==> config.mk <==
export PLATFORM = ihp-sg13g2
export DESIGN_NAME = sr_latch_driver
export DESIGN_NICKNAME = d
export VERILOG_FILES = /design/src/rtl/sr_latch_driver.sv
export SDC_FILE = /design/constraint.sdc
export NUM_CORES = 1
export LEC_CHECK = 0
export BUFFER_PORTS_ARGS = -buffer_cell sg13g2_buf_2
export CAP_MARGIN = 40
export CORE_AREA = 25 25 88 91
export CTS_BUF_LIST = sg13g2_buf_4
export CTS_CLUSTER_DIAMETER = 30
export DETAILED_ROUTE_END_ITERATION = 10
export DIE_AREA = 0 0 113 116
export PLACE_DENSITY_LB_ADDON = 0.08
export SLEW_MARGIN = 10
export SYNTH_ARGS = -nofsm -noshare
export SYNTH_HDL_FRONTEND = slang
export SYNTH_SLANG_ARGS = --single-unit
==> constraint.sdc <==
create_clock -name clk -period 1.89 [get_ports clk]
set_input_delay 0.0945 -clock clk [delete_from_list [all_inputs] [get_ports clk]]
set_output_delay 0.0945 -clock clk [all_outputs]
set_load 0.03 [all_outputs]
==> src/rtl/sr_latch_driver.sv <==
// sr_latch_driver: clocked front end for an SR latch. Turns each accepted
// "set latch to v" request into a clean s or r pulse, waits a gap, verifies
// q/qbar, retries up to MAX_RETRY times and raises a sticky err on give-up.
//
// Ports:
//   clk, rst           clock, asynchronous active-high reset
//   req_valid/req_val  request handshake in, target value
//   req_ready          high while idle and able to accept
//   s, r               registered latch drives, never high together
//   q_fb, qbar_fb      latch read-back, sampled in CHECK
//   done               one-cycle pulse on a verified request
//   err                sticky, set when retries are exhausted
//   busy               request in progress
//
// Optional: define SR_DRV_SKIP_EN to complete a request immediately
// (no pulse) when the latch already holds the requested value.
module sr_latch_driver #(
   parameter int PULSE_W   = 2,
   parameter int GAP_W     = 1,
   parameter int MAX_RETRY = 3
) (
   input  logic clk,
   input  logic rst,
   input  logic req_valid,
   input  logic req_val,
   output logic req_ready,
   output logic s,
   output logic r,
   input  logic q_fb,
   input  logic qbar_fb,
   output logic done,
   output logic err,
   output logic busy
);

   typedef enum logic [1:0] {
      IDLE,
      DRIVE,
      GAP,
      CHECK
   } state_t;

   localparam logic [3:0] PW = 4'(PULSE_W);
   localparam logic [3:0] GW = 4'(GAP_W);
   localparam logic [2:0] MR = 3'(MAX_RETRY);

   state_t     state_q, state_d;
   logic [3:0] cnt_q, cnt_d;
   logic [2:0] att_q, att_d;
   logic       tgt_q, tgt_d;
   logic       s_q, s_d;
   logic       r_q, r_d;
   logic       done_q, done_d;
   logic       err_q, err_d;
   logic       busy_q, busy_d;
   logic       skip_q, skip_d;

   logic       accept;
   logic       fb_ok;
   logic       skip_hit;

`ifdef SR_DRV_SKIP_EN
   assign skip_hit = (q_fb == req_val) && (qbar_fb == ~req_val);
`else
   assign skip_hit = 1'b0;
`endif

   // skip_q blocks a new accept during the done cycle of a skipped request
   assign req_ready = (state_q == IDLE) && !skip_q;
   assign accept    = req_valid && req_ready;
   // q_fb == qbar_fb can never satisfy both terms, so it counts as a fail
   assign fb_ok     = (q_fb == tgt_q) && (qbar_fb == ~tgt_q);

   always_comb begin
      state_d = state_q;
      cnt_d   = cnt_q;
      att_d   = att_q;
      tgt_d   = tgt_q;
      s_d     = s_q;
      r_d     = r_q;
      done_d  = 1'b0;
      err_d   = err_q;
      busy_d  = busy_q;
      skip_d  = 1'b0;
      unique case (state_q)
         IDLE: begin
            if (accept) begin
               tgt_d = req_val;
               if (skip_hit) begin
                  done_d = 1'b1;
                  skip_d = 1'b1;
               end else begin
                  state_d = DRIVE;
                  cnt_d   = PW;
                  att_d   = 3'd0;
                  s_d     = req_val;
                  r_d     = ~req_val;
                  busy_d  = 1'b1;
               end
            end
         end
         DRIVE: begin
            if (cnt_q == 4'd1) begin
               state_d = GAP;
               cnt_d   = GW;
               s_d     = 1'b0;
               r_d     = 1'b0;
            end else begin
               cnt_d = cnt_q - 4'd1;
            end
         end
         GAP: begin
            if (cnt_q == 4'd1) begin
               state_d = CHECK;
            end else begin
               cnt_d = cnt_q - 4'd1;
            end
         end
         CHECK: begin
            if (fb_ok) begin
               state_d = IDLE;
               done_d  = 1'b1;
               busy_d  = 1'b0;
            end else if (att_q == MR) begin
               state_d = IDLE;
               err_d   = 1'b1;
               busy_d  = 1'b0;
            end else begin
               state_d = DRIVE;
               att_d   = att_q + 3'd1;
               cnt_d   = PW;
               s_d     = tgt_q;
               r_d     = ~tgt_q;
            end
         end
         default: begin
            state_d = IDLE;
            s_d     = 1'b0;
            r_d     = 1'b0;
            busy_d  = 1'b0;
         end
      endcase
   end

   always_ff @(posedge clk or posedge rst) begin
      if (rst) begin
         state_q <= IDLE;
         cnt_q   <= 4'd0;
         att_q   <= 3'd0;
         tgt_q   <= 1'b0;
         s_q     <= 1'b0;
         r_q     <= 1'b0;
         done_q  <= 1'b0;
         err_q   <= 1'b0;
         busy_q  <= 1'b0;
         skip_q  <= 1'b0;
      end else begin
         state_q <= state_d;
         cnt_q   <= cnt_d;
         att_q   <= att_d;
         tgt_q   <= tgt_d;
         s_q     <= s_d;
         r_q     <= r_d;
         done_q  <= done_d;
         err_q   <= err_d;
         busy_q  <= busy_d;
         skip_q  <= skip_d;
      end
   end

   assign s    = s_q;
   assign r    = r_q;
   assign done = done_q;
   assign err  = err_q;
   assign busy = busy_q;

endmodule

======== Word level (Yosys, flattened, before mapping) ========
Index checks and enable logic that the tools add are counted.
storage, ports and cells
  register bits ........................... 15
  input port bits ......................... 6
  output and inout port bits .............. 6
  logic and storage cells ................. 71
operators by class
  add/sub/neg operators ................... 2
  eq/ne operators ......................... 14
  multiplexer cells ....................... 31
  bitwise logic cells ..................... 3
  reduce and logical (&&, ||, !) cells .... 12
operators by type and width
  operator               number
  $mux W4                5
  $pmux W4 S4            1
  $mux W1                14
  $ne A2 B2 Y1 const B   6
  $mux W3                3
  $reduce_and A3 Y1      3
  $pmux W2 S4            1
  $reduce_and A4 Y1      2
  $mux W2                3
  $pmux W1 S3            2
  $pmux W3 S2            1
  $reduce_and A5 Y1      1
  $eq A2 B2 Y1 const B   2
  $eq A4 B1 Y1 const B   1
  $sub A4 B1 Y4 const B  1
  $add A3 B1 Y3 const B  1
  $eq A3 B2 Y1 const B   1
  $ne A3 B3 Y1 const B   1
  $not A1 Y1             3
  $reduce_bool A3 Y1     1
  $eq A1 B1 Y1           2
  $eq A2 B1 Y1 const B   1
  $logic_and A1 B1 Y1    2
  $logic_not A2 Y1       1
  3 further kinds        3

======== Depth between registers and ports, before layout ========
Gate-level depths: netlist (run 1).
  depth after elaboration ................. 5
  gate-level depth with buffers ........... 7

======== Worst setup path before layout (run 1) ========
No wires, ideal clock.
  path type ............................... reg2reg
  start ................................... reg state_q[0]
  end ..................................... reg r_q, in the netlist r
  arrival ................................. 1.029 ns
  slack ................................... 0.738 ns
  cell stages (with the launch flop) ...... 6
  cells stage by stage .................... dfrbpq_1 buf_8 nor2_1 a221oi_1 nand3_1 mux2_1
on the way
  word-level cells in the longest chain between the ends .. 4
  elaborated cells between the ends (all ways) .. 11
  those cells by class .................... 6 x eq/ne; 1 x mux; 4 x reduce/logical
ends and longest elaborated chain
  what                                RTL line  RTL
  from (decl)                         47        state_t state_q, state_d;
  from (signal assigned)              158       state_q <= state_d;
  $logic_not A2 Y1 *                  69        assign req_ready = (state_q == IDLE) && !skip_q;
  net req_ready                       26        output logic req_ready,
  $logic_and A1 B1 Y1                 70        assign accept = req_valid && req_ready;
  $ne A2 B2 Y1 (no source line)       n/a
  $reduce_and A5 Y1 (no source line)  n/a
  to (signal assigned)                163       r_q <= r_d;
  to (decl)                           52        logic r_q, r_d;
The timed path passes the listed nets; every way through them passes the cells marked *.
A chain may end at the register's enable or synchronous reset.

======== Worst setup path in the final report (run 1) ========
  start ................................... reg tgt_q
  end ..................................... reg s_q, in the netlist s
on the way
  word-level cells in the longest chain between the ends .. 5
  elaborated cells between the ends (all ways) .. 9
  those cells by class .................... 3 x eq/ne; 3 x mux; 1 x bitwise; 2 x reduce/logical
ends and longest elaborated chain
  what                                RTL line  RTL
  from (decl)                         50        logic tgt_q, tgt_d;
  from (signal assigned)              161       tgt_q <= tgt_d;
  $not A1 Y1                          72        assign fb_ok = (q_fb == tgt_q) && (qbar_fb == ~tgt_q);
  $eq A1 B1 Y1                        72
  $logic_and A1 B1 Y1                 72
  $ne A2 B2 Y1 (no source line)       n/a
  $reduce_and A5 Y1 (no source line)  n/a
  to (signal assigned)                151       s_q <= 1'b0;
  to (signal assigned)                162       s_q <= s_d;
  to (decl)                           51        logic s_q, s_d;
Several ways; a longest one is shown, not always the timed one. The select of a mux whose other input is x is not followed.

==> results of run 1 <==
-- layout make-up --
class / instances / area (sq um) / share of cell area, %
Sequential cell: 15 / 735 / 46.8
Clock buffer: 5 / 72.6 / 4.62
Multi-Input combinational cell: 63 / 602 / 38.4
Inverter: 6 / 32.7 / 2.08
Timing Repair Buffer: 14 / 122 / 7.75
Clock inverter: 1 / 5.44 / 0.347
-- worst max-delay path: stages (launching register included) --
cell and delay (ns):
dfrbpq_1 0.21, nand3b_1 0.06, o21ai_1 0.12, a221oi_1 0.35, nand3_1 0.21, mux2_1 0.17
-- worst paths after layout --
path	slack [ns]	from	end	cells past startpoint
max	0.65	tgt_q	s	5
min	0.08	req_valid	att_q[0]	2
max reg2reg	0.65	tgt_q	s	5
min reg2reg	0.29	err	err	2
max in group asynchronous	1.29	rst	r	3
min in group asynchronous	0.30	rst	att_q[2]	2
-- registers in the layout (all words and copies together) (netlist names) --
register / flops
state_q: 2
tgt_q: 1
s: 1
done: 1
busy: 1
r: 1
att_q: 3
cnt_q: 4
err: 1
-- metal layers --
layer	share of wire [%]	global-route usage [%]	up-vias	wire length, um
Metal1	-	-	344	-
Metal4	2.0	0	0	48
Metal5	0	0	-	0
Metal3	45	4.73	15	1090
Metal2	53	6.86	266	1260
-- layout by cell type (no fill, tap or decap), drive strengths merged --
| cell | Yosys | routed |
|---|---|---|
| mux2 | 2 | 2 |
| a21oi | 4 | 4 |
| or2 | 2 | 2 |
| nand3 | 3 | 3 |
| and2 | 4 | 4 |
| buf | 3 | 19 |
| and3 | 1 | 1 |
| nand2b | 7 | 7 |
| dfrbpq | 15 | 15 |
| a21o | 2 | 2 |
| nor2 | 7 | 7 |
| a22oi | 1 | 1 |
| nor3 | 4 | 4 |
| inv | 6 | 7 |
| a221oi | 2 | 2 |
| nand2 | 6 | 6 |
| nor2b | 2 | 2 |
| o21ai | 13 | 13 |
| nand3b | 3 | 3 |
-- cell usage after synthesis, types with 3 or more instances --
master,count,area (sq um)
nor2_1,7,50.8
a21oi_1,4,36.3
nand2b_1,7,63.5
dfrbpq_1,15,735
o21ai_1,13,118
nand2_1,6,43.5
inv_1,6,32.7
nand3_1,3,27.2
nand3b_1,3,38.1
nor3_1,4,36.3
and2_1,4,36.3
-- report_power, final --
| group | total [uW] | internal [uW] | switching [uW] |
|---|---|---|---|
| sequential | 647 | 585 | 61.9 |
| clock | 175 | 98.4 | 76.0 |
| combinational | 386 | 175 | 211 |
-- cell families after synthesis --
kind of cell	Yosys count	share of synthesized area [%]
and+or+nand+nor	39	24.3
muxes	2	2.55
AOI/OAI and AO/OA	22	15.4
buffers and inverters	9	6.11
DFF	15	51.6
-- metrics by stage --
step	total power, uW	cell area, sq um
floorplan	979	1420
global placement	1040	1490
detailed placement	1040	1490
CTS	1230	1570
global route	1300	1570
finish	1210	1570
==> flow_metrics.py, run 1 <==
metrics = {
    "clocking": {
        "tritoncts": "done",
        "cts_buffers": 5,
        "cts_buffer_depth": 2,
        "cts_setup_buffers": 0,
        "worstSkewPairLatency_ns": 0.18,
        "cts_resized": 0,
        "clkTransAtPathRegs_ns": 0.04,
        "holdBufCountCts": 0,
        "cts_root_buf": "buf_4",
        "htreeDepth": 2,
        "cts.sinks": 15,
    },
    "setup_path": {
        "cp_max_fo": 5,
        "cp.arrival_ns": 1.30,
        "path_class": "reg2reg",
        "worstSetupEndpointType": "register",
        "crit_required_ns": 1.95,
        "start_kind": "register",
    },
    "sta": {
        "max_slew_margin_pct": 86.3,
        "hold_viol": 0,
        "rsz0062_at_grt": "no",
        "fanout_violations": 0,
        "min_period_ns": 1.24,
        "setup_ws_ns": 0.652,
        "post-route-period-util_pct": 65.5,
        "hold_slack_ns": 0.0830,
        "setup_viol_count_final": 0,
        "drv_slew": 0,
        "fmax_mhz": 808,
        "skew_ns": 0.00585,
        "setup_tns_ns": 0,
        "tightest_slew_ns": 0.345,
    },
    "synthesis": {
        "seq_area_frac_synth_pct": 51.6,
        "ys_types": 21,
        "synth_ff_type": "dfrbpq_1",
        "postSynthCellCount": 87,
        "ys_ff_latch": 15,
        "syn_area_per_cell_sq_um": 16.4,
        "synth_area_sq_mm": 0.00142,
        "ys_warn_count": 1,
        "synth.net_count": 93,
    },
    "routing": {
        "avgViaCountPerCell": 6.01,
        "final_antenna_net_count": 0,
        "drtPass1Iterations": 4,
        "drt_iter0_markers": 29,
        "wl_per_cell_um": 23.1,
        "wirelength_um": 2400,
        "route.detailed.drc": 0,
        "vias": 625,
    },
    "power_and_ir_drop": {
        "p_leak_uw": 0.157,
        "vdd_ir_drop_max_uv": 3540,
        "power_density_mw_per_mm2": 769,
    },
    "floorplanning": {
        "fp.dieH_um": 116,
        "dieArea_sq_mm": 0.0131,
        "core_area_sq_mm": 0.00401,
        "initial_core_util_pct": 35.5,
        "die_w_um": 113,
        "ioPinCount": 12,
        "nWellTaps": 0,
        "row_count": 17,
    },
    "placed_design": {
        "dpl.hpwl_um": 1800,
        "dp_cells": 98,
        "place_ws_ns": 0.622,
        "routabilityCongestion": 0.481,
        "numPortBuffers": 11,
    },
    "global_route": {
        "grt_pass1_vias": 629,
        "grt_pass1_wl_um": 3840,
        "grt.total_usage_pct": 2.85,
        "antenna_found_initial": 0,
        "grt_max_degree": 9,
        "gr-total-overflow": 0,
    },
    "cells_and_area": {
        "final_nets": 111,
        "diodes": 0,
        "fill_cells": 262,
        "synthToLayoutAreaGrowth_pct": 10.2,
        "instances_no_fill": 104,
        "layout-drive-gt1-share_pct": 16.3,
        "finish.utilization_pct": 39.1,
    },
    "outcome": {
        "status": "complete, no violations",
    },
    "min_path": {
        "hold_class": "in2reg",
    },
    "run": {
        "drv_cap": 0,
    },
}
No activity file was read; power rests on OpenSTA's default activity.
==> run 2, diff against run 1 <==
==> constraint.sdc (replaced) <==
create_clock -name clk -period 1.01 [get_ports clk]
set_input_delay 0.0505 -clock clk [delete_from_list [all_inputs] [get_ports clk]]
set_output_delay 0.0505 -clock clk [all_outputs]
set_load 0.03 [all_outputs]
==> flow_metrics.py, run 2 (synthesis results as in run 1) <==
metrics = {
    "setup_path": {
        "r2r_cells": 5,
        "timing.rr.end": "s",
        "crit_end": "s",
        "cp_cell_sequence": "and2_1 > a221oi_1 > nand3_1 > buf_4 > mux2_1",
        "path_class": "reg2reg",
        "cp.depth": 5,
        "cp-startpoint": "state_q[1]",
        "cp_max_fo": 7,
        "reg2reg_slack_ns": 0.05,
        "worstSetupEndpointType": "register",
        "critPathMaxStageDelay_ns": 0.21,
        "cp.arrival_ns": 1.02,
        "critPathSlowestCell": "dfrbpq_2",
        "crit_required_ns": 1.07,
        "r2r-start": "state_q[1]",
        "path_buf_inv": 1,
        "cp_top_family": "simple AND/OR/NAND/NOR gates",
        "start_kind": "register",
    },
    "power_and_ir_drop": {
        "vdd_ir_drop_max_uv": 9020,
        "p_sw_share_pct": 28.8,
        "p_sw_uw": 690,
        "power_frac_seq_pct": 51.0,
        "p_comb_share_pct": 35.4,
        "p_int_uw": 1710,
        "power_density_mw_per_mm2": 1420,
        "p_leak_uw": 0.151,
        "p_clk_share_pct": 13.6,
    },
    "clocking": {
        "cts_root_buf": "buf_4",
        "worstSkewPairLatency_ns": 0.18,
        "htreeDepth": 2,
        "tritoncts": "done",
        "clkTransAtPathRegs_ns": 0.04,
        "cts_buffer_depth": 2,
        "cts_buffers": 5,
        "cts.sinks": 15,
    },
    "sta": {
        "min_period_ns": 0.958,
        "post-route-period-util_pct": 94.8,
        "hold_viol": 0,
        "drv_slew": 0,
        "skew_ns": 0.00383,
        "rsz0062_at_grt": "yes",
        "fmax_mhz": 1040,
        "fanout_violations": 0,
        "setup_viol_count_final": 0,
        "max_slew_margin_pct": 91.7,
        "tightest_slew_ns": 0.208,
        "hold_slack_ns": 0.0486,
    },
    "global_route": {
        "grt_pass1_vias": 705,
        "grt.total_usage_pct": 2.86,
        "grt_pass1_wl_um": 3990,
        "gr-total-overflow": 0,
        "antenna_found_initial": 0,
        "grt_max_degree": 9,
    },
    "routing": {
        "wl_metal4_um": 13,
        "avgViaCountPerCell": 5.69,
        "route.detailed.drc": 0,
        "drt_iter0_markers": 56,
        "drtPass1Iterations": 4,
        "final_antenna_net_count": 0,
        "vias": 672,
        "wirelength_um": 2460,
        "wl_metal3_um": 1140,
        "wl_metal2_um": 1280,
        "wl_per_cell_um": 20.8,
    },
    "floorplanning": {
        "initial_core_util_pct": 35.5,
        "die_w_um": 113,
        "nWellTaps": 0,
        "row_count": 17,
        "ioPinCount": 12,
        "fp.dieH_um": 116,
        "dieArea_sq_mm": 0.0131,
        "core_area_sq_mm": 0.00401,
    },
    "cells_and_area": {
        "largest_reg_flops": 4,
        "layout-drive-gt1-share_pct": 20.3,
        "multi_input_area_sq_um": 606,
        "instances_no_fill": 118,
        "layout_commonest_cell": "buf_1",
        "regMostFlops": "cnt_q",
        "final_nets": 125,
        "synthToLayoutAreaGrowth_pct": 18.7,
        "diodes": 0,
        "final_cell_mix": "buf_1, o21ai_1, buf_2, dfrbpq_1",
        "fill_cells": 260,
        "ff_latch_area_sq_um": 740,
        "reg_top3": "cnt_q: 4 flops, att_q: 3 flops, state_q: 2 flops",
    },
    "placed_design": {
        "numPortBuffers": 11,
        "dpl.hpwl_um": 1900,
        "dp_cells": 110,
        "routabilityCongestion": 0.486,
    },
    "outcome": {
        "status": "complete, no violations",
    },
    "min_path": {
        "hold_class": "in2reg",
    },
    "run": {
        "drv_cap": 0,
    },
}
==> run 2: changes by cell type in the layout (fill, tap and decap cells not counted), sizes merged <==
| cell | previous run | this run |
|---|---|---|
| buf | 19 | 33 |
==> run 2: worst min-delay path by stage <==
stage                     startpoint  endpoint  slack (ns)  cells past startpoint
final                      req_valid  att_q[0]        0.05                      2
after global routing       req_valid  att_q[0]        0.05                      2
after CTS                  req_valid  att_q[0]        0.05                      2
after detailed placement   req_valid  att_q[0]        0.24                      2
after global placement     req_valid  att_q[0]        0.25                      2
after floorplan            req_valid  att_q[0]        0.13                      1
==> run 2: through the flow <==
stage                     utilization [%]  power [uW]  TNS, ns  area, sq um  worst slack [ns]
after floorplan                         -        1840  -0.0698         1430           -0.0349
after global placement               39.5        2030        0         1580            0.0324
after detailed placement             39.5        2040        0         1580           0.00433
after CTS                            41.8        2400        0         1680            0.0191
after global routing                 42.2        2580  -0.0737         1690           -0.0293
final                                42.2        2400        0         1690            0.0524
==> run 2: power groups by stage <==
stage	combinational [uW]	sequential [uW]	clock [uW]
after detailed placement	806	1230	0
after global routing	962	1250	361
final	849	1220	326
after global placement	807	1230	0
after CTS	848	1220	333
after floorplan	601	1240	0
==> run 2: per-layer routing <==
layer	GRT usage [%]	share of wire (%)	vias to the layer above
Metal4	0	0.53	2
Metal2	6.72	52	292
Metal1	-	-	372
Metal5	0	0.57	-
Metal3	4.90	47	6
==> run 2: layout make-up <==
cell class	instances	share of cell area, %
sequential	15	43.8
clock inverter	1	0.322
multi-input combinational	63	35.8
clock buffer	5	4.29
timing repair buffer	28	13.8
inverter	6	1.93
==> run 2: what timing repair did <==
item | in CTS | in global routing
gates resized for setup | 0 | 4
hold buffers | 0 | 0
pin swaps | 1 | 3
endpoints found under the setup margin | 2 | 7
setup buffers | 1 | 1
==> run 2: worst register-to-register path: stages (launching register included) <==
cell      delay, ns
dfrbpq_2       0.21
and2_1         0.10
a221oi_1       0.18
nand3_1        0.11
buf_4          0.11
mux2_1         0.12
==> run 3, diff against run 2 <==
--- a/config.mk
+++ b/config.mk
@@ -13,6 +13,7 @@
 export DETAILED_ROUTE_END_ITERATION = 10
 export DIE_AREA = 0 0 113 116
 export PLACE_DENSITY_LB_ADDON = 0.08
+export REMOVE_ABC_BUFFERS = 1
 export SLEW_MARGIN = 10
 export SYNTH_ARGS = -nofsm -noshare
 export SYNTH_HDL_FRONTEND = slang
==> flow_metrics.py, run 3 (synthesis results as in run 1) <==
metrics = {
    "outcome": {
        "status": "complete, no violations",
    },
    "setup_path": {
        "cp_cell_sequence": "nor3_1 > nand2_1 > nand2b_1 > nand3_1 > mux2_1",
        "critPathSlowestCell": "dfrbpq_1",
        "cp-startpoint": "cnt_q[2]",
        "cp_max_fo": 5,
        "worstSetupEndpointType": "register",
        "r2r-start": "cnt_q[2]",
        "crit_required_ns": 1.07,
        "start_kind": "register",
        "reg2reg_slack_ns": 0.08,
        "path_buf_inv": 0,
        "path_class": "reg2reg",
        "critPathMaxStageDelay_ns": 0.21,
        "cp.arrival_ns": 0.99,
        "cp_top_family": "simple AND/OR/NAND/NOR gates",
    },
    "placed_design": {
        "dpl.hpwl_um": 1840,
        "numPortBuffers": 11,
        "postPlaceCellArea_sq_mm": 0.00158,
        "routabilityCongestion": 0.481,
    },
    "cells_and_area": {
        "layout_commonest_cell": "buf_1",
        "finish.utilization_pct": 42.0,
        "final_nets": 124,
        "diodes": 0,
        "fill_cells": 259,
        "stdcell_area_sq_mm": 0.00169,
        "synthToLayoutAreaGrowth_pct": 18.3,
        "regMostFlops": "cnt_q",
        "reg_top3": "cnt_q: 4 flops, att_q: 3 flops, state_q: 2 flops",
        "final_cell_mix": "buf_1, o21ai_1, dfrbpq_1, buf_2",
        "layout-drive-gt1-share_pct": 19.7,
        "largest_reg_flops": 4,
    },
    "sta": {
        "min_period_ns": 0.927,
        "drv_slew": 0,
        "skew_ns": 0.00590,
        "max_slew_margin_pct": 93.8,
        "tightest_slew_ns": 0.155,
        "setup_viol_count_final": 0,
        "post-route-period-util_pct": 91.7,
        "hold_viol": 0,
        "fanout_violations": 0,
        "fmax_mhz": 1080,
        "rsz0062_at_grt": "no",
        "setup_tns_ns": 0,
    },
    "global_route": {
        "grt.total_usage_pct": 2.75,
        "gr-total-overflow": 0,
        "antenna_found_initial": 0,
        "grt_pass1_wl_um": 3690,
        "grt_pass1_vias": 646,
        "grt_max_degree": 8,
    },
    "power_and_ir_drop": {
        "vdd_ir_drop_max_uv": 7570,
        "p_int_uw": 1670,
        "power_frac_seq_pct": 51.9,
        "power_density_mw_per_mm2": 1390,
        "total_power_uw": 2340,
        "p_leak_uw": 0.152,
        "p_clk_share_pct": 14.0,
        "p_sw_share_pct": 28.7,
        "p_sw_uw": 672,
        "p_comb_share_pct": 34.1,
    },
    "clocking": {
        "htreeDepth": 2,
        "cts.sinks": 15,
        "worstSkewPairLatency_ns": 0.18,
        "cts_root_buf": "buf_4",
        "cts_buffers": 5,
        "cts_buffer_depth": 2,
        "tritoncts": "done",
        "clkTransAtPathRegs_ns": 0.04,
    },
    "run": {
        "drv_cap": 0,
    },
    "floorplanning": {
        "initial_core_util_pct": 35.5,
        "core_area_sq_mm": 0.00401,
        "die_w_um": 113,
        "fp.dieH_um": 116,
        "ioPinCount": 12,
        "row_count": 17,
        "dieArea_sq_mm": 0.0131,
        "nWellTaps": 0,
    },
    "routing": {
        "wl_per_cell_um": 19.8,
        "wirelength_um": 2320,
        "avgViaCountPerCell": 5.50,
        "drtPass1Iterations": 4,
        "route.detailed.drc": 0,
        "drt_iter0_markers": 33,
        "final_antenna_net_count": 0,
        "vias": 644,
    },
    "min_path": {
        "min_from": "req_valid",
        "hold_class": "in2reg",
    },
}
[run 3: path summary, 6_finish.rpt]
path	to	cells after the start
max	s	5
min	att_q[0]	2
max reg2reg	s	5
min reg2reg	err	2
max in group asynchronous	s	3
min in group asynchronous	state_q[1]	2
[run 3: layout make-up]
| cell class | count | area (sq um) | share of cell area [%] |
|---|---|---|---|
| Timing Repair Buffer | 27 | 223 | 13.2 |
| Clock inverter | 1 | 5.44 | 0.323 |
| Multi-Input combinational cell | 63 | 611 | 36.3 |
| Sequential cell | 15 | 740 | 43.9 |
| Clock buffer | 5 | 72.6 | 4.31 |
| Inverter | 6 | 32.7 | 1.94 |
[run 3: power groups by stage]
stage	clock network, uW	registers (uW)	logic [uW]
detailed placement	0	1220	787
global placement	0	1220	793
finish	327	1220	798
global route	373	1240	891
CTS	338	1210	791
floorplan	0	1260	491
[run 3: timing repair]
action                     in CTS  in global routing
resized for setup               0                  5
hold buffers                    0                  0
setup buffers                   0                  2
setup endpoints to repair       0                  4
[run 3: per-stage QoR]
| step | cells | hold WS (ns) | worst slack (ns) |
|---|---|---|---|
| 2_1_floorplan | 84 | 0.131 | -0.164 |
| 3_3_place_gp | 109 | 0.243 | 0.0573 |
| 3_5_place_dp | 109 | 0.236 | 0.0347 |
| 4_1_cts | 115 | 0.0391 | 0.0237 |
| 5_1_grt | 117 | 0.0318 | 0.00359 |
| 6_report | 117 | 0.0465 | 0.0834 |
[run 3: layer usage]
| metal | wire, um | track usage, % | up-vias |
|---|---|---|---|
| Metal3 | 1080 | 5.01 | 9 |
| Metal2 | 1180 | 6.05 | 266 |
| Metal4 | 60 | 0 | 0 |
| Metal1 | - | - | 369 |
| Metal5 | 0 | 0 | - |
